===== src/rtl/window_pkg.sv =====
// Shared constants for the Hamming window and inverse-window stages.
// Coefficients live here so both ends of the link use identical values.
package window_pkg;

    localparam int SIZE   = 8;
    localparam int WIDTH  = 8;
    localparam int PWIDTH = 16;
    localparam int CWIDTH = 8;
    localparam int IWIDTH = $clog2(SIZE);

    localparam logic [CWIDTH-1:0] COEF [SIZE] = '{
        8'd8, 8'd21, 8'd54, 8'd86, 8'd100, 8'd86, 8'd54, 8'd21
    };

    localparam logic [WIDTH-1:0] SAT_MAX = {WIDTH{1'b1}};

    typedef enum logic [1:0] {
        IDLE,
        LOAD,
        DIV,
        DONE
    } state_t;

    function automatic logic [WIDTH-1:0] saturate(
        input logic [PWIDTH-1:0] q
    );
        if (q > PWIDTH'(SAT_MAX))
            return SAT_MAX;
        return q[WIDTH-1:0];
    endfunction

endpackage


===== src/rtl/serial_divider.sv =====
// Restoring divider, one quotient bit per cycle, MSB first.
// done and quotient are valid in the cycle the last bit is resolved.
module serial_divider
    import window_pkg::*;
#(
    parameter int DW = PWIDTH,
    parameter int VW = CWIDTH
) (
    input  logic          clk,
    input  logic          rst,
    input  logic          start,
    input  logic [DW-1:0] dividend,
    input  logic [VW-1:0] divisor,
    output logic          busy,
    output logic          done,
    output logic [DW-1:0] quotient
);

    localparam int CW = $clog2(DW);

    logic [DW-1:0] dq;
    logic [VW-1:0] rem;
    logic [VW-1:0] dvs;
    logic [CW-1:0] cnt;
    logic [VW:0]   trial;
    logic          qbit;
    logic [VW-1:0] rem_nxt;

    // rem < dvs always holds, so a non-subtracting step fits in VW bits
    always_comb begin
        trial   = {rem, dq[DW-1]} - {1'b0, dvs};
        qbit    = ~trial[VW];
        rem_nxt = qbit ? trial[VW-1:0] : {rem[VW-2:0], dq[DW-1]};
    end

    assign done     = busy && (cnt == '0);
    assign quotient = {dq[DW-2:0], qbit};

    always_ff @(posedge clk) begin
        if (rst) begin
            dq   <= '0;
            rem  <= '0;
            dvs  <= '0;
            cnt  <= '0;
            busy <= 1'b0;
        end else if (start) begin
            dq   <= dividend;
            dvs  <= divisor;
            rem  <= '0;
            cnt  <= CW'(DW - 1);
            busy <= 1'b1;
        end else if (busy) begin
            dq  <= {dq[DW-2:0], qbit};
            rem <= rem_nxt;
            cnt <= cnt - 1'b1;
            if (cnt == '0)
                busy <= 1'b0;
        end
    end

endmodule


===== src/rtl/inverse_window.sv =====
// Divides each windowed product by its Hamming coefficient, one
// position at a time through a shared serial divider.
module inverse_window
    import window_pkg::*;
(
    input  logic                    clk,
    input  logic                    rst,
    input  logic [SIZE*PWIDTH-1:0]  windowed_function,
    input  logic                    in_valid,
    output logic                    in_ready,
    output logic [SIZE*WIDTH-1:0]   restored_function,
    output logic                    out_valid,
    input  logic                    out_ready
);

    state_t              state;
    logic [PWIDTH-1:0]   frame [SIZE];
    logic [IWIDTH-1:0]   idx;

    logic                div_start;
    logic                div_busy;
    logic                div_done;
    logic [PWIDTH-1:0]   div_quotient;

    assign div_start = (state == LOAD) && !div_busy;

    serial_divider #(
        .DW (PWIDTH),
        .VW (CWIDTH)
    ) u_div (
        .clk      (clk),
        .rst      (rst),
        .start    (div_start),
        .dividend (frame[idx]),
        .divisor  (COEF[idx]),
        .busy     (div_busy),
        .done     (div_done),
        .quotient (div_quotient)
    );

    always_ff @(posedge clk) begin
        if (rst) begin
            state             <= IDLE;
            in_ready          <= 1'b1;
            out_valid         <= 1'b0;
            restored_function <= '0;
            idx               <= '0;
            for (int j = 0; j < SIZE; j++)
                frame[j] <= '0;
        end else begin
            unique case (state)
                IDLE: begin
                    if (in_valid) begin
                        for (int j = 0; j < SIZE; j++)
                            frame[j] <= windowed_function[j*PWIDTH +: PWIDTH];
                        idx      <= '0;
                        in_ready <= 1'b0;
                        state    <= LOAD;
                    end
                end
                LOAD: begin
                    state <= DIV;
                end
                DIV: begin
                    if (div_done) begin
                        restored_function[idx*WIDTH +: WIDTH]
                            <= saturate(div_quotient);
                        if (idx == IWIDTH'(SIZE - 1)) begin
                            out_valid <= 1'b1;
                            state     <= DONE;
                        end else begin
                            idx   <= idx + 1'b1;
                            state <= LOAD;
                        end
                    end
                end
                DONE: begin
                    if (out_ready) begin
                        out_valid <= 1'b0;
                        in_ready  <= 1'b1;
                        state     <= IDLE;
                    end
                end
                default: begin
                    state <= IDLE;
                end
            endcase
        end
    end

endmodule


===== config.mk =====
export PLATFORM = ihp-sg13g2
export DESIGN_NAME = inverse_window
export DESIGN_NICKNAME = d
export VERILOG_FILES = /design/src/rtl/window_pkg.sv /design/src/rtl/serial_divider.sv /design/src/rtl/inverse_window.sv
export SDC_FILE = /design/constraint.sdc
export NUM_CORES = 1
export LEC_CHECK = 0
export BUFFER_PORTS_ARGS = -buffer_cell sg13g2_buf_4
export CORE_ASPECT_RATIO = 2
export CORE_UTILIZATION = 60
export CTS_CLUSTER_DIAMETER = 60
export DETAILED_ROUTE_END_ITERATION = 7
export HOLD_SLACK_MARGIN = 0.03
export PLACE_DENSITY = 0.84
export SYNTH_ARGS = -nofsm -noshare
export SYNTH_HDL_FRONTEND = slang
export SYNTH_SLANG_ARGS = --single-unit

===== constraint.sdc =====
create_clock -name clk -period 2.3 [get_ports clk]
set_input_delay 0.69 -clock clk [delete_from_list [all_inputs] [get_ports clk]]
set_output_delay 0.69 -clock clk [all_outputs]
set_load 0.03 [all_outputs]

# Word level (Yosys, flattened, before mapping)

Memories as Yosys holds them, arrays and structs flattened. A register that Yosys moved wholly into a read port is not among the register bits.
Cells that the tools add are included.

Register bits: 100
Bits in latches: 0
Bits in writable memories: 128
Bits in read-only memories: 64
Bits of input ports: 132
Memories: 2

Add/subtract/negate cells: 4
Multiply operators: 0
Div/mod/pow operators: 0
Magnitude comparators: 1
Eq/ne operators: 9
Shifts and indexed selects: 2
Muxes and demuxes: 50
Bitwise logic cells: 10
Reduce and logical (&&, ||, !) cells: 15

Memory list:

| name             | depth | bits a word | read ports | clocked after memory_dff | wr ports | line                 | source |
|---|---|---|---|---|---|---|---|
| frame            | 8     | 16          | 1          | 1                        | 8        | inverse_window.sv:17 | `logic [PWIDTH-1:0] frame [SIZE];` |
| (name not given) | 8     | 8           | 1          | 1                        | 0        | inverse_window.sv:35 | `.divisor (COEF[idx]),` |

Operators with widths:

| cell                                                  | number |
|---|---|
| 2-to-1 mux 16 bit                                     | 10 |
| bitwise mux 64 bit                                    | 1 |
| variable shift 8 x 34 -> 64 bit, first input constant | 1 |
| variable part select 8 x 34 -> 64 bit                 | 1 |
| 2-to-1 mux 8 bit                                      | 6 |
| negation 6 -> 34 bit                                  | 1 |
| 2-to-1 mux 1 bit                                      | 18 |
| > comparator 16 x 8 -> 1 bit, second input constant   | 1 |
| 2-to-1 mux 3 bit                                      | 5 |
| inequality test 2 bit, second input constant          | 5 |
| subtractor 9 x 8 -> 9 bit                             | 1 |
| 2-to-1 mux 2 bit                                      | 4 |
| 2-to-1 mux 4 bit                                      | 2 |
| bitwise OR 1 bit                                      | 8 |
| case mux 2 bit (4 select lines)                       | 1 |
| AND reduction 4 bit                                   | 2 |
| nonzero test 2 bit                                    | 4 |
| case mux 3 bit (2 select lines)                       | 1 |
| AND reduction 3 bit                                   | 2 |
| equality test 2 bit, second input constant            | 2 |
| logical NOT 4 bit                                     | 1 |
| inverter 3 -> 4 bit                                   | 1 |
| case mux 1 bit (2 select lines)                       | 2 |
| subtractor 4 x 1 -> 4 bit, second input constant      | 1 |
| 9 further kinds                                       | 10 |

# Longest topological paths before layout

Gate-level depths: netlist (run 1).

Word-level depth: 13
Gate-level depth with buffers: 10

# By module

Synthesis (run 1) repeated with hierarchy kept, for this count alone.

Cell total of the unflattened synthesis: 1276
Area total of the unflattened synthesis: 21758.2 sq um

By module, submodules not included:

| module         | times used | cells each | area each (sq um) | seq. area each (sq um) |
|---|---|---|---|---|
| inverse_window | 1          | 982        | 17501.7           | 9895.7 |
| serial_divider | 1          | 294        | 4256.6            | 1812.6 |

# Least setup slack after synthesis (run 1)

Ideal clock, no wire load.

Path kind: register to register
From: register u_div.dvs[0]
To: register u_div.rem[5]
Arrival: 1383 ps
Data required time: 2179 ps
Path slack: 796 ps
Stages on the path, launching flop included: 10
Period minus slack after synthesis: 1504 ps
Cell sequence: dfrbpq_1 -> nor2b_2 -> a221oi_1 -> o21ai_1 -> a21o_1 -> a22oi_1 -> or3_2 -> buf_2 -> and4_1 -> or3_1

Cells in the longest elaborated chain, start to end: 2

RTL lines:

| what                      | line                 | source |
|---|---|---|
| start: declaration        | serial_divider.sv:23 | `logic [VW-1:0] dvs;` |
| subtractor 9 x 8 -> 9 bit | serial_divider.sv:31 | `trial = {rem, dq[DW-1]} - {1'b0, dvs};` |
| 2-to-1 mux 8 bit          | serial_divider.sv:33 | `rem_nxt = qbit ? trial[VW-1:0] : {rem[VW-2:0], dq[DW-1]};` |
| end signal: assignment    | serial_divider.sv:54 | `rem <= rem_nxt;` |
| end: declaration          | serial_divider.sv:22 | `logic [VW-1:0] rem;` |

No other way between the ends.
A chain may end at the register's enable or synchronous reset.

# Worst setup path after layout (run 1)

From: register u_div.cnt[0]
To: register restored_function[49]

Cells in the longest elaborated chain, start to end: 3

RTL lines:

| what                                 | line                 | source |
|---|---|---|
| start: declaration                   | serial_divider.sv:24 | `logic [CW-1:0] cnt;` |
| start signal: assignment             | serial_divider.sv:50 | `cnt <= CW'(DW - 1);` |
| start signal: assignment             | serial_divider.sv:55 | `cnt <= cnt - 1'b1;` |
| logical NOT 4 bit                    | serial_divider.sv:36 | `assign done = busy && (cnt == '0);` |
| logical AND 1 bit                    | serial_divider.sv:36 |  |
| AND reduction 2 bit (no source line) | --                   |  |
| end signal: assignment               | inverse_window.sv:46 | `restored_function <= '0;` |
| end: declaration                     | inverse_window.sv:11 | `output logic [SIZE*WIDTH-1:0] restored_function,` |

No other way between the ends.

==> summary.md, run 1 <==
The quantity of I/O buffers inserted on ports was 197; the number of rows in the core area was 67. The worst register-to-register path begins at u_div.cnt[0]. The number of cells upsized or downsized after cts is 0, and the register bit total from synthesis is 238.

The worst path needs 1.888 ns of the cycle, external delays included. Pin placement for this block handled 198 I/O pins. The clock passes through at most 3 buffers. TritonCTS built the clock tree. The tools report the total clock buffers created by CTS as 39.

The layout overhead on the synthesized area is 32.01%. The critical path is of the reg -> reg type. The worst setup path is launched from a flip-flop. The signal on the critical path passes through nand2b_1, or4_1, nor3_1, nand3_1, buf_1, buf_1, nor2b_1, nor3_1. The tools report the total number of tap cells as 0.

The run gives 9,333 as the number of global-route vias before repair. The worst hold path begins at restored_function[47]. The fraction of layout instances using a drive strength above 1 works out to 15.79%.

The commonest cells after synthesis are dfrbpq_1, inv_1, a22oi_1, nand2_1, a21oi_1. For the number of max-slew violations in the final report, the log shows 0. In this run switching power makes up 17.31% of total power. The kind of path behind the tightest hold check was reg -> reg. The area of the die is 48,030 µm², and the largest voltage drop on the vdd net is 5.358 mV.

The net count of the finished layout is 1,726. The weighted congestion at the end of routability-driven global placement was 0.5658. After floorplanning, the core was sized to cover 32,580 µm². For this configuration, the core starts out at a cell density of 61.27%. Sequential cells were found to cover 58.43% of the synthesized design area. Detailed placement ended at an HPWL of 34,100 µm.

The fmax came out at 529.7 MHz. The die width was 164.0 µm; the arrival time of the worst setup path was 2.04 ns. The routed length on Metal4 was 2394 µm. For the total wire length, the log shows 44,440 µm. The overall die height came out at 292.9 µm. After the flow finishes, the layout carries non-filler instances totaling 1,596. Buffers inserted to repair hold after CTS numbered 0.

The flow ran to the end, and the final reports show no timing, DRC or antenna violations. The final count of hold timing violations was 0; the number of endpoints failing setup at the final stage was 0. The total power of the final layout was 10.28 mW; the Metal2 layer wirelength in the final routing was 24,130 µm.

OpenSTA, run right after detailed placement, puts the worst setup slack at 0.4514 ns. Setup repair after global routing left no endpoint under its margin. For the worst-skew pair, the clock arrives at the later sink with an insertion delay of 0.29 ns. Of all nets on the critical path, the largest fanout is 8. The largest single stage delay on the critical path is 0.37 ns. Clock-pin slew was measured on the worst setup and hold paths at 0.02 ns. Setup total negative slack on the finished layout was measured at 0 ns. The most common cell in the synthesized netlist is dfrbpq_1. The max capacitance violation total was 0.

The mapped netlist covers 19,960 µm². In this run, placement finished with an instance count of 1,553. Hold timing on the final database bottoms out at a slack of 0.2951 ns. For the worst setup path, the data required time is 2.45 ns. Summed over all instances, the cell type with the most area after synthesis is dfrbpq_1. The first global-routing pass estimated 67,640 µm of wire. Dividing the detail-routed via count by the number of cells gives 5.940. The count of unresolved DRC violations after routing is 0.

In the synthesized netlist the dominant register cell turns out to be dfrbpq_1. The utilization of the core after routing came out at 80.88%. Sorting the synthesized cells by area gives the leading types as dfrbpq_1, a22oi_1, mux4_1, inv_1, nand2_1.

The tools report the worst slew slack as a fraction of its limit as 82.50%. In this run the power density over the cells is 390.2 nW/µm². The average routed wire per standard cell is 27.84 µm, and the combinational share of power is 7.8%.

The run gives 17,870 µm as the total Metal3 wirelength after detailed routing. The synthesized netlist cell count is 1,103, and the area share of the largest cell type after synthesis is 58.43%. The initial antenna violation count was 0. Summing all non-filler instances in the final layout gives an area of 26,350 µm². In this run the number of H-tree levels came out at 3. Entering global routing, the biggest net connects 9 pins. The analysis attributes to cell leakage a power of 587.9 nW. The post-detailed-route count of antenna-violating nets was 0; the synthesized area per cell was 18.10 µm². For the final database, setup skew stands at 0.008440 ns. The largest individual stage delay along the critical path comes from the cell nor3_1. The root buffer selected by CTS was buf_8. The standard cell area after detailed placement was 24,670 µm²; the initial detailed-routing violation count was 891. Internal power: 8.501 mW. The highest layer used for signal routing is Metal5.

Startpoint of the worst setup timing path: u_div.cnt[0]. For the fraction of power consumed by the clock network, the log shows 34.0%. The transition time at the pin with the least slew margin came out at 0.4387 ns.

The count of synthesis-stage warnings from yosys is 1, and the switching power is 1.780 mW. Per report_power, the sequential group accounts for 58.2% of the total. The tools report the number of post-CTS setup repair buffers as 0.

The routed layout has 9,480 vias. Setup slack closes at 0.4122 ns. The layout has 1,218 filler cells. The worst path uses 82.08% of the clock period.

STA classifies the critical path endpoint as a flip-flop. The number of max-fanout violations in the final report was 0; the clock sink count was 238. After global routing the overflow that remains totals 0. The all-layer global routing usage came out at 12.47%. The count of antenna diodes in the layout was 0. The logs give 5 for the length of the first detailed-routing pass in iterations and 33 for the number of distinct library cell variants in the gate-level netlist after synthesis.
==> layer usage <==
metal | GRT usage, % | vias up
Metal1 | - | 4768
Metal3 | 17.27 | 353
Metal5 | 0 | -
Metal2 | 33.65 | 4355
Metal4 | 0.5647 | 4
==> sequential cells by signal, summed over array words and instances, names as in the netlist, named ones only <==
register           count
idx                    3
out_valid              1
u_div.dvs              7
in_ready               1
restored_function     64
u_div.dq              16
u_div.cnt              4
state                  2
frame                128
u_div.rem              8
u_div.busy             1
==> worst max-delay path, delay by kind of cell, from the launching register on <==
family	cells	cell delay (ns)
buf+inv	2	0.33
flops	1	0.21
simple gates	6	1.19
==> power by group through the flow <==
stage,registers [mW],clock network [mW],logic [mW]
after floorplan,5.98,0,0.464
after global placement,6.02,0,0.760
after detailed placement,6.02,0,0.777
after CTS,5.98,3.51,0.788
after global routing,6.00,3.66,0.886
final,5.98,3.49,0.806
==> area by class of cell <==
cell class | count | area, µm² | area share (%)
clock buffer | 41 | 1664 | 6.315
clock inverter | 2 | 10.89 | 0.04132
inverter | 148 | 805.6 | 3.057
multi-input combinational | 628 | 6840 | 25.96
sequential | 238 | 11660 | 44.25
tie | 238 | 1727 | 6.556
timing repair buffer | 301 | 3642 | 13.82
==> final timing paths <==
path	endpoint	slack, ns	depth (start not counted)
hold reg to reg	restored_function[47]	0.30	2
setup reg to reg	restored_function[49]	0.41	8
hold / removal	restored_function[47]	0.30	2
setup / recovery	restored_function[49]	0.41	8
==> cells by family (layout without fill, tap and decap cells) <==
kind of cell / count (synthesis) / count (layout) / synth area share [%]
buffers and inverters: 236 / 492 / 7.283
flip-flops: 238 / 238 / 58.43
AND/OR/NAND/NOR: 291 / 291 / 12.10
other: 1 / 238 / 0.03637
multiplexers: 41 / 41 / 6.928
AO/OA/AOI/OAI: 289 / 289 / 14.71
XOR/XNOR: 7 / 7 / 0.5092
==> placed cells by master, fill, tap and decap left out, drive strengths merged <==
cell,instances
o21ai,50
nor2b,17
a21oi,87
a221oi,10
and3,4
nand4,3
nand2,110
mux2,9
a21o,4
or2,5
mux4,32
nor3,31
inv,150
and2,5
xnor2,5
a22oi,138
nor2,64
buf,342
or3,2
tiehi,238
nor4,8
xor2,2
and4,1
nand3b,1
nand3,16
or4,1
nand2b,23
dfrbpq,238
No activity file was read; power rests on OpenSTA's default activity.
==> inputs of run 2 (changes only) <==
ABC_AREA = 1   (was default)
CORE_UTILIZATION = 51   (was 60)
PLACE_DENSITY = 0.75   (was 0.84)
clock period = 1.6 ns   (was 2.3 ns; I/O delays follow)
==> run 2 against run 1 <==
  * Maximum frequency rose by 26%
  * Worst setup slack worse by 0.31 ns
  * Final cell count grew 13%
  * Count of clock-buffer cells in the layout is the same
  * Critical path type unchanged
  * Largest cell class unchanged
==> summary.md, run 2 <==
The flow ran to the end, and the final reports show no timing, DRC or antenna violations. The commonest non-fill, non-tap cell in the layout is o21ai_1. In this run the most critical hold path is launched from frame[0][10]. The largest voltage drop on the vdd net was 8.305 mV (+55%); the effective utilization at floorplan was 51.96% (-9.3 points). The H-tree depth reported by CTS was 3 (unchanged). The root buffer selected by CTS is buf_8. In this run the critical register-to-register path is launched from u_div.dvs[1]. The clock tree skew after final layout is 0.006335 ns (-0.002105 ns), and the total clock buffers created by CTS is 39 (unchanged). The tools report the post-detailed-route count of antenna-violating nets as 0 (unchanged). The tools report the count of antenna diodes in the layout as 0 (unchanged).

In this run the worst hold path is classified as reg -> reg. The synthesized area per cell was 15.84 µm² (-12%); the longest individual stage delay on the worst path was 0.19 ns (-0.18 ns). The number of flip-flops under the largest register name was 128 (unchanged); the initial antenna violation count was 0 (unchanged). The total wire length is 45,560 µm (+2.5%).

The quantity of I/O buffers inserted on ports is 197 (unchanged). The worst-case clock buffer depth was 3 (unchanged); the synthesized netlist cell count was 1,264 (+15%). The slowest stage of the critical path is the dfrbpq_2 cell. The tools report the length of the first detailed-routing pass in iterations as 5 (unchanged). The tools report the final count of hold timing violations as 0 (unchanged). In the synthesized netlist, the cells that appear most often are o21ai_1, dfrbpq_1, inv_1, nand2_1, a21oi_1.

Switching power: 3.134 mW (+76%). For the arrival time of the worst setup path, the log shows 1.66 ns (-0.38 ns). The depth of the worst register-to-register path was 18 (+10); the transition time at the pin with the least slew margin was 0.3107 ns (-0.1280 ns). The register bit total from synthesis works out to 238 (unchanged). Post-synthesis cell type with the largest combined area: dfrbpq_1.

The number of max-fanout violations in the final report came out at 0 (unchanged). For hold timing, the worst endpoint is frame[0][10]. The die width is 175.1 µm (+6.8%), and the total number of tap cells is 0 (unchanged).

For the first-pass GRT wire length, the log shows 68,580 µm (+1.4%). The worst-case setup margin in the final layout is 0.1007 ns (-0.3115 ns). The part of the power in registers is 55.5% (-2.7 points), and the max capacitance violation total is 0 (unchanged). The layout overhead on the synthesized area was 34.48%; the synthesized cell area was 20,030 µm² (+0.34%).

The number of endpoints failing setup at the final stage was 0 (unchanged). The clock insertion delay at the later pin of the skew report was 0.29 ns (about the same). The data required time of the worst path came out at 1.76 ns (-0.69 ns).

The overall die height was 315.2 µm (+7.6%); the total power of the final layout was 15.89 mW (+55%). The critical path start-end classification was reg -> reg. The average routed wire per standard cell came out at 25.24 µm (-9.3%).

Yosys attributes the largest share of cell area to dfrbpq_1, o21ai_1, a21oi_1, nand2_1, inv_1. The all-layer global routing usage is 11.04% (-1.4 points). The clock sink count came out at 238 (unchanged). The leakage power came out at 900.2 nW (+53%). The worst slew slack as a fraction of its limit is 87.61% (+5.1 points). The tools report the fraction of power consumed by the clock network as 31.5% (-2.5 points). STA classifies the critical path startpoint as a flip-flop. The number of global-route vias before repair was 9,785 (+4.8%). The clock transition at the registers of the reported paths is 0.02 ns (about the same), and the switching fraction of total power is 19.72% (+2.4 points). The total power per unit cell area came out at 590.0 nW/µm² (+51%).

The area share of the largest cell type after synthesis works out to 58.22% (-0.21 points). The tools report the half-perimeter wire length after placement as 36,570 µm (+7.2%). The final sum of negative setup slack is 0 ns (unchanged).

The time the final worst path needs with I/O delays and setup is 1.499 ns (-0.3885 ns), and the largest net degree at the start of global routing is 9 (unchanged). TritonCTS built the clock tree. Count of synthesis-stage warnings from yosys: 1 (unchanged).

The worst slack at placement is 0.007090 ns (-0.4443 ns), and the cell count of the worst hold path is 2 (unchanged). The final net count was 1,936 (+12%). The routed length on Metal4 was 2888 µm (+21%); the maximum net fanout on the critical path was 5 (-3). In this run the critical register-to-register path is captured at u_div.rem[2]. The tools report the number of rows in the core area as 73 (+9.0%).

STA classifies the critical path endpoint as a flip-flop. The Metal2 layer wirelength in the final routing came out at 25,350 µm (+5.1%). Number of distinct library cell variants in the gate-level netlist after synthesis: 26 (-21%). Traced cell by cell, the critical path runs through inv_2, nor2_2, o21ai_1, nand2_2, nand2_2, nand2_2, nand2_2, nand2_2, nand2_2, nand2_2, nand3_1, nand2_2, nand3_1, nand2_2, buf_2, nand2_1, nand3_1, a21oi_2. For the count of boundary I/O pins, the log shows 198 (unchanged). The count of hold-fix buffers inserted at cts is 0 (unchanged). The tools report the fmax as 667.0 MHz (+26%). The flop-to-flop setup slack came out at 0.10 ns (-0.31 ns).

The most repeated cell in the gate-level netlist after synthesis was o21ai_1. The area of the die came out at 55,210 µm² (+15%). In this design, the critical path's most frequently occurring cell is nand2_2. The largest registers in the layout are frame x128, restored_function x64, u_div.dq x16. The top cell types in the final layout, fill and taps aside, are o21ai_1, tiehi, dfrbpq_1. The overall via count from detail_route is 10.31k (+8.7%), and the fraction of layout instances using a drive strength above 1 is 16.45% (+0.66 points).

The register with the most flip-flops was frame. The internal power came out at 12.76 mW (+50%). Initial detailed-routing violation count: 813 (-8.8%). The count of unresolved DRC violations after routing was 0 (unchanged); the total Metal3 wirelength after detailed routing was 17,320 µm (-3.1%). The run gives 0 (unchanged) as the number of max-slew violations in the final report. The fraction of the yosys area taken by sequential cells came out at 58.22% (-0.21 points). Combinational share of power: 13.0% (+5.2 points). The tools report the weighted congestion at the end of routability-driven global placement as 0.5346 (-5.5%).

The final critical-path share of the clock period was 93.71% (+12 points); the area of the placeable core was 38,540 µm² (+18%). The overflow left after global routing is 0 (unchanged). The main flop type after synthesis is dfrbpq_1. The via density per instance was 5.710 (-3.9%).

Setup repair after global routing left no endpoint under its margin.
run 2: cell count changes after synthesis, sizes merged, moves of 9 or more:
cell and delta:
inv +26, nand2b -21, mux2 -9, a22oi -119, nand2 +67, nand3 +48, mux4 -32, nor3 -23
a21oi +69, nor2 -29, nor2b -12, o21ai +229
run 2: worst max-delay path: cells and delay by family (launching register included):
| kind | cells | cell delay (ns) |
|---|---|---|
| compound gates | 2 | 0.24 |
| flops | 1 | 0.19 |
| simple gates | 14 | 0.81 |
| buf+inv | 2 | 0.15 |
run 2: cell families after synthesis:
kind of cell	Yosys count	synth area share, %
other	1	0.03624
AOI/OAI and AO/OA	457	20.94
xor gates and xnor gates	11	0.7973
and+or+nand+nor	297	11.89
DFF	238	58.22
buffers and inverters	260	8.118
run 2: worst max path at each step:
stage / from / end / slack (ns) / cells past startpoint
floorplan: u_div.dvs[0] / restored_function[0] / 0.19 / 18
global placement: in_valid / frame[6][0] / 0.12 / 8
detailed placement: u_div.cnt[0] / restored_function[42] / 0.007 / 10
CTS: u_div.cnt[0] / restored_function[12] / 0.04 / 10
global route: u_div.dvs[1] / u_div.rem[2] / 0.005 / 19
finish: u_div.dvs[1] / u_div.rem[2] / 0.10 / 18
run 2: routing by layer:
layer / part of all wire, % / vias up / GRT usage (%)
Metal1: - / 5229 / -
Metal2: 56 / 4647 / 31.92
Metal3: 38 / 431 / 14.27
Metal4: 6.3 / 0 / 0.08191
Metal5: 0 / - / 0
run 2: power groups by stage:
stage	logic [mW]	registers (mW)	clock network, mW
after floorplan	1.18	8.84	0
after global placement	1.94	8.86	0
after detailed placement	1.97	8.88	0
after CTS	1.98	8.82	5.04
after global routing	2.27	8.85	5.25
final	2.06	8.82	5.00
run 2: stage by stage:
| step | area, µm² | cells | utilization [%] | hold slack (ns) |
|---|---|---|---|---|
| 2_1_floorplan | 21750 | 1501 | - | 0.2745 |
| 3_3_place_gp | 25170 | 1757 | 65.32 | 0.2880 |
| 3_5_place_dp | 25170 | 1757 | 65.32 | 0.2918 |
| 4_1_cts | 26850 | 1799 | 69.66 | 0.2991 |
| 5_1_grt | 26930 | 1805 | 69.88 | 0.3108 |
| 6_report | 26930 | 1805 | 69.88 | 0.2963 |
run 2: what timing repair did:
action | CTS | global route
endpoints found under the setup margin | 1 | 39
endpoints found under the hold margin | 0 | 0
gates cloned | 0 | 0
setup buffers | 0 | 6
resized for setup | 1 | 14
pin swaps | 0 | 5
run 2: final cells by class:
| cell class | count | area, µm² |
|---|---|---|
| fill | 1844 | 11610 |
| tie | 238 | 1727 |
| multi-input combinational | 765 | 6755 |
| sequential | 238 | 11660 |
| inverter | 174 | 956.2 |
| timing repair buffer | 348 | 4159 |
| clock inverter | 1 | 7.258 |
| clock buffer | 41 | 1664 |
==> inputs of run 3 (changes only) <==
CORE_UTILIZATION = 30   (was 51)
PLACE_DENSITY = 0.47   (was 0.75)
==> run 3 against run 2 <==
  * Non-clock buffer count up 11
  * Final cell count increased by 0.61%
  * Via count down 6.0%
  * Clock power up 12%
  * Worst setup slack got worse by 0.021 ns
  * Wire length increased by 10%
  * Worst hold slack lost 0.00084 ns
  * Combinational power grew 5%
  * Sequential power hardly changed
  * Clock skew decreased by 0.0013 ns
  * Register-to-register slack worse by 0.02 ns
  * Global-route usage is 3.4 points lower
  * Critical path type unchanged
  * Largest cell class unchanged
==> summary.md, run 3 (same netlist as run 2, synthesis figures left out) <==
The flow ran to the end, and the final reports show no timing, DRC or antenna violations. The longest individual stage delay on the worst path was 0.18 ns (about the same). Routed length on Metal4: 1124 µm (-61%).

The number of max-fanout violations in the final report is 0 (unchanged), and the arrival time of the worst setup path is 1.66 ns (about the same). The logs give 7.669% (-3.4 points) for the all-layer global routing usage and 0 (unchanged) for the number of max-slew violations in the final report. In this design, the critical path's most frequently occurring cell is nand2_2. For the area of the die, the log shows 87,170 µm² (+58%). The total wire length is 50,270 µm (+10%), and the layout overhead on the synthesized area is 36.17%. In this run the worst setup path begins at u_div.dvs[0]. The clock tree skew after final layout was 0.005051 ns (-0.001284 ns); the number of flip-flops under the largest register name was 128 (unchanged). Buffers plus inverters on the worst setup path: 2 (unchanged). The max capacitance violation total came out at 0 (unchanged).

Clock transition at the registers of the reported paths: 0.02 ns (about the same). The largest voltage drop on the vdd net was 5.399 mV (-35%). The tools report the count of hold-fix buffers inserted at cts as 0 (unchanged). The area taken by flip-flops and latches was 11,660 µm² (unchanged). The tools report the nature of the critical path endpoint as a flip-flop. The logs give 0.5206 (-2.6%) for the weighted congestion at the end of routability-driven global placement and 30.26% (-22 points) for the effective utilization at floorplan. The number of endpoints failing setup at the final stage was 0 (unchanged).

For the half-perimeter wire length after placement, the log shows 40,710 µm (+11%). Via density per instance: 5.335 (-6.6%). The final net count was 1,947 (+0.57%); the depth of the worst register-to-register path was 18 (unchanged). The logs give 66,190 µm² (+72%) for the area of the placeable core and 29,200 µm (+15%) for the Metal2 layer wirelength in the final routing.

The overflow left after global routing was 0 (unchanged). For the data required time of the worst path, the log shows 1.74 ns (-0.02 ns). The library cell used most frequently in the layout, excluding fill and tap cells, is o21ai_1.

The endpoint identified for the worst register-to-register timing path is u_div.rem[0]. The fraction of layout instances using a drive strength above 1 came out at 17.18% (+0.73 points). Path length in cells of the critical path: 18 (unchanged). Time the final worst path needs with I/O delays and setup: 1.521 ns (+0.02147 ns).

The run gives 238 (unchanged) as the clock sink count. The slowest stage of the critical path is the dfrbpq_2 cell. The overall via count from detail_route came out at 9,689 (-6.0%).

The largest registers in the layout are frame x128, restored_function x64, u_div.dq x16. For the utilization of the core after routing, the log shows 41.20% (-29 points). frame holds more flip-flops than any other register. The maximum net fanout on the critical path works out to 5 (unchanged).

The logs give 19,950 µm (+15%) for the total Metal3 wirelength after detailed routing and 3 (unchanged) for the H-tree depth reported by CTS. The worst-case clock buffer depth was 3 (unchanged); the first-pass GRT wire length was 73,580 µm (+7.3%). The critical path is of the reg -> reg type. In the layout the commonest cells are o21ai_1, tiehi, dfrbpq_1. The final count of hold timing violations is 0 (unchanged), and the quantity of I/O buffers inserted on ports is 197 (unchanged).

Following the worst setup path forward leads to its endpoint at u_div.rem[0]. The largest net degree at the start of global routing was 9 (unchanged); the transition time at the pin with the least slew margin was 0.3257 ns (+0.01501 ns). TritonCTS built the clock tree.

The logs give 4,182 (+130%) for the layout filler cell count and 10.01k (+2.3%) for the number of global-route vias before repair. For the worst hold-check slack, the log shows 0.2955 ns (-0.0008440 ns). The logs give 0 (unchanged) for the initial antenna violation count and 0 (unchanged) for the total number of tap cells. The kind of path behind the tightest hold check was reg -> reg. The overall die height was 400.4 µm (+27%). Launch point of the worst reg-to-reg path: u_div.dvs[0]. The worst setup path is launched from a flip-flop. The count of antenna diodes in the layout is 0 (unchanged), and the initial detailed-routing violation count is 424 (-48%).

The number of rows in the core area came out at 96 (+32%). Setup repair after global routing could not meet its margin everywhere. For the post-detailed-route count of antenna-violating nets, the log shows 0 (unchanged). Kind of cell adding the most delay to the critical path: simple AND/OR/NAND/NOR gates. The tools report the flop-to-flop setup slack as 0.08 ns (-0.02 ns).

The count of boundary I/O pins was 198 (unchanged). The total power per unit cell area works out to 608.6 nW/µm² (+3.2%). Clock tree synthesis selected as its root buffer the cell buf_16. The worst slew slack as a fraction of its limit was 87.01% (-0.60 points); the area of the multi-input gates was 6760 µm² (about the same).

The tools report the final sum of negative setup slack as 0 ns (unchanged). For the total clock buffers created by CTS, the log shows 39 (unchanged). The length of the first detailed-routing pass in iterations was 5 (unchanged); the count of unresolved DRC violations after routing was 0 (unchanged). The clock insertion delay at the later pin of the skew report was 0.26 ns (-0.03 ns); the fmax was 657.6 MHz (-1.4%).

The average routed wire per standard cell was 27.68 µm (+9.7%). Traced cell by cell, the critical path runs through inv_2, nor2_2, o21ai_1, nand2_2, nand2_2, nand2_2, nand2_2, nand2_2, nand2_2, nand2_2, nand3_1, nand2_2, nand3_1, nand2_2, buf_1, nand2_1, nand2_1, a21oi_1. Final critical-path share of the clock period: 95.05% (+1.3 points). The die width was 217.7 µm (+24%); the leakage power was 2580 nW (+190%).
-- run 3: changes by cell type in the layout (fill, tap and decap cells not counted), moves of 2 or more --
| cell | change |
|---|---|
| buf_8 | -6 |
| buf_1 | -2 |
| nand2_2 | +3 |
| nand2_1 | -3 |
| buf_4 | -2 |
| buf_2 | +12 |
| buf_16 | +9 |
-- run 3: tightest hold or removal path: stages (launching register included) --
cell and delay, ns:
dfrbpq_1 0.17, inv_1 0.03, o21ai_1 0.05
-- run 3: layer usage --
layer   global-route usage, %  vias to the layer above  part of all wire [%]
Metal1                      -                     5262                     -
Metal2                  20.71                     4299                    58
Metal3                  10.84                      128                    40
Metal4                 0.2414                        0                   2.2
Metal5                      0                        -                     0
-- run 3: worst min-delay path by stage --
stage / depth (start not counted) / slack [ns] / startpoint / to
global route: 2 / 0.31 / frame[0][6] / frame[0][6]
floorplan: 2 / 0.27 / u_div.rem[7] / u_div.rem[7]
finish: 2 / 0.30 / frame[7][6] / frame[7][6]
CTS: 2 / 0.30 / frame[7][3] / frame[7][3]
global placement: 2 / 0.29 / frame[7][6] / frame[7][6]
detailed placement: 2 / 0.29 / frame[7][6] / frame[7][6]
-- run 3: cell type report --
class | instances | share of cell area [%]
inverters | 174 | 3.506
clock inverters | 1 | 0.02661
clock buffers | 41 | 6.820
flip-flops and latches | 238 | 42.77
repair buffers | 359 | 15.75
tie cells | 238 | 6.334
multi-input cells | 765 | 24.79
-- run 3: repair_timing --
action,4_1_cts,5_1_grt
hold endpoints to repair,0,0
resized for setup,0,12
endpoints found under the setup margin,0,26
setup buffers,0,3
-- run 3: metrics by stage --
stage | cell area (µm²) | setup slack, ns | instances | power [mW]
floorplan | 21750 | 0.1861 | 1501 | 10.02
global placement | 25330 | 0.07731 | 1771 | 10.95
detailed placement | 25330 | 0.04827 | 1771 | 10.97
CTS | 27200 | 0.03993 | 1813 | 16.60
global route | 27270 | -0.03479 | 1816 | 17.18
finish | 27270 | 0.07924 | 1816 | 16.60
-- run 3: report_power, final --
group / internal, mW / total (mW) / switching [mW]
clock: 3.73 / 5.60 / 1.87
sequential: 8.67 / 8.82 / 0.151
combinational: 0.823 / 2.17 / 1.35
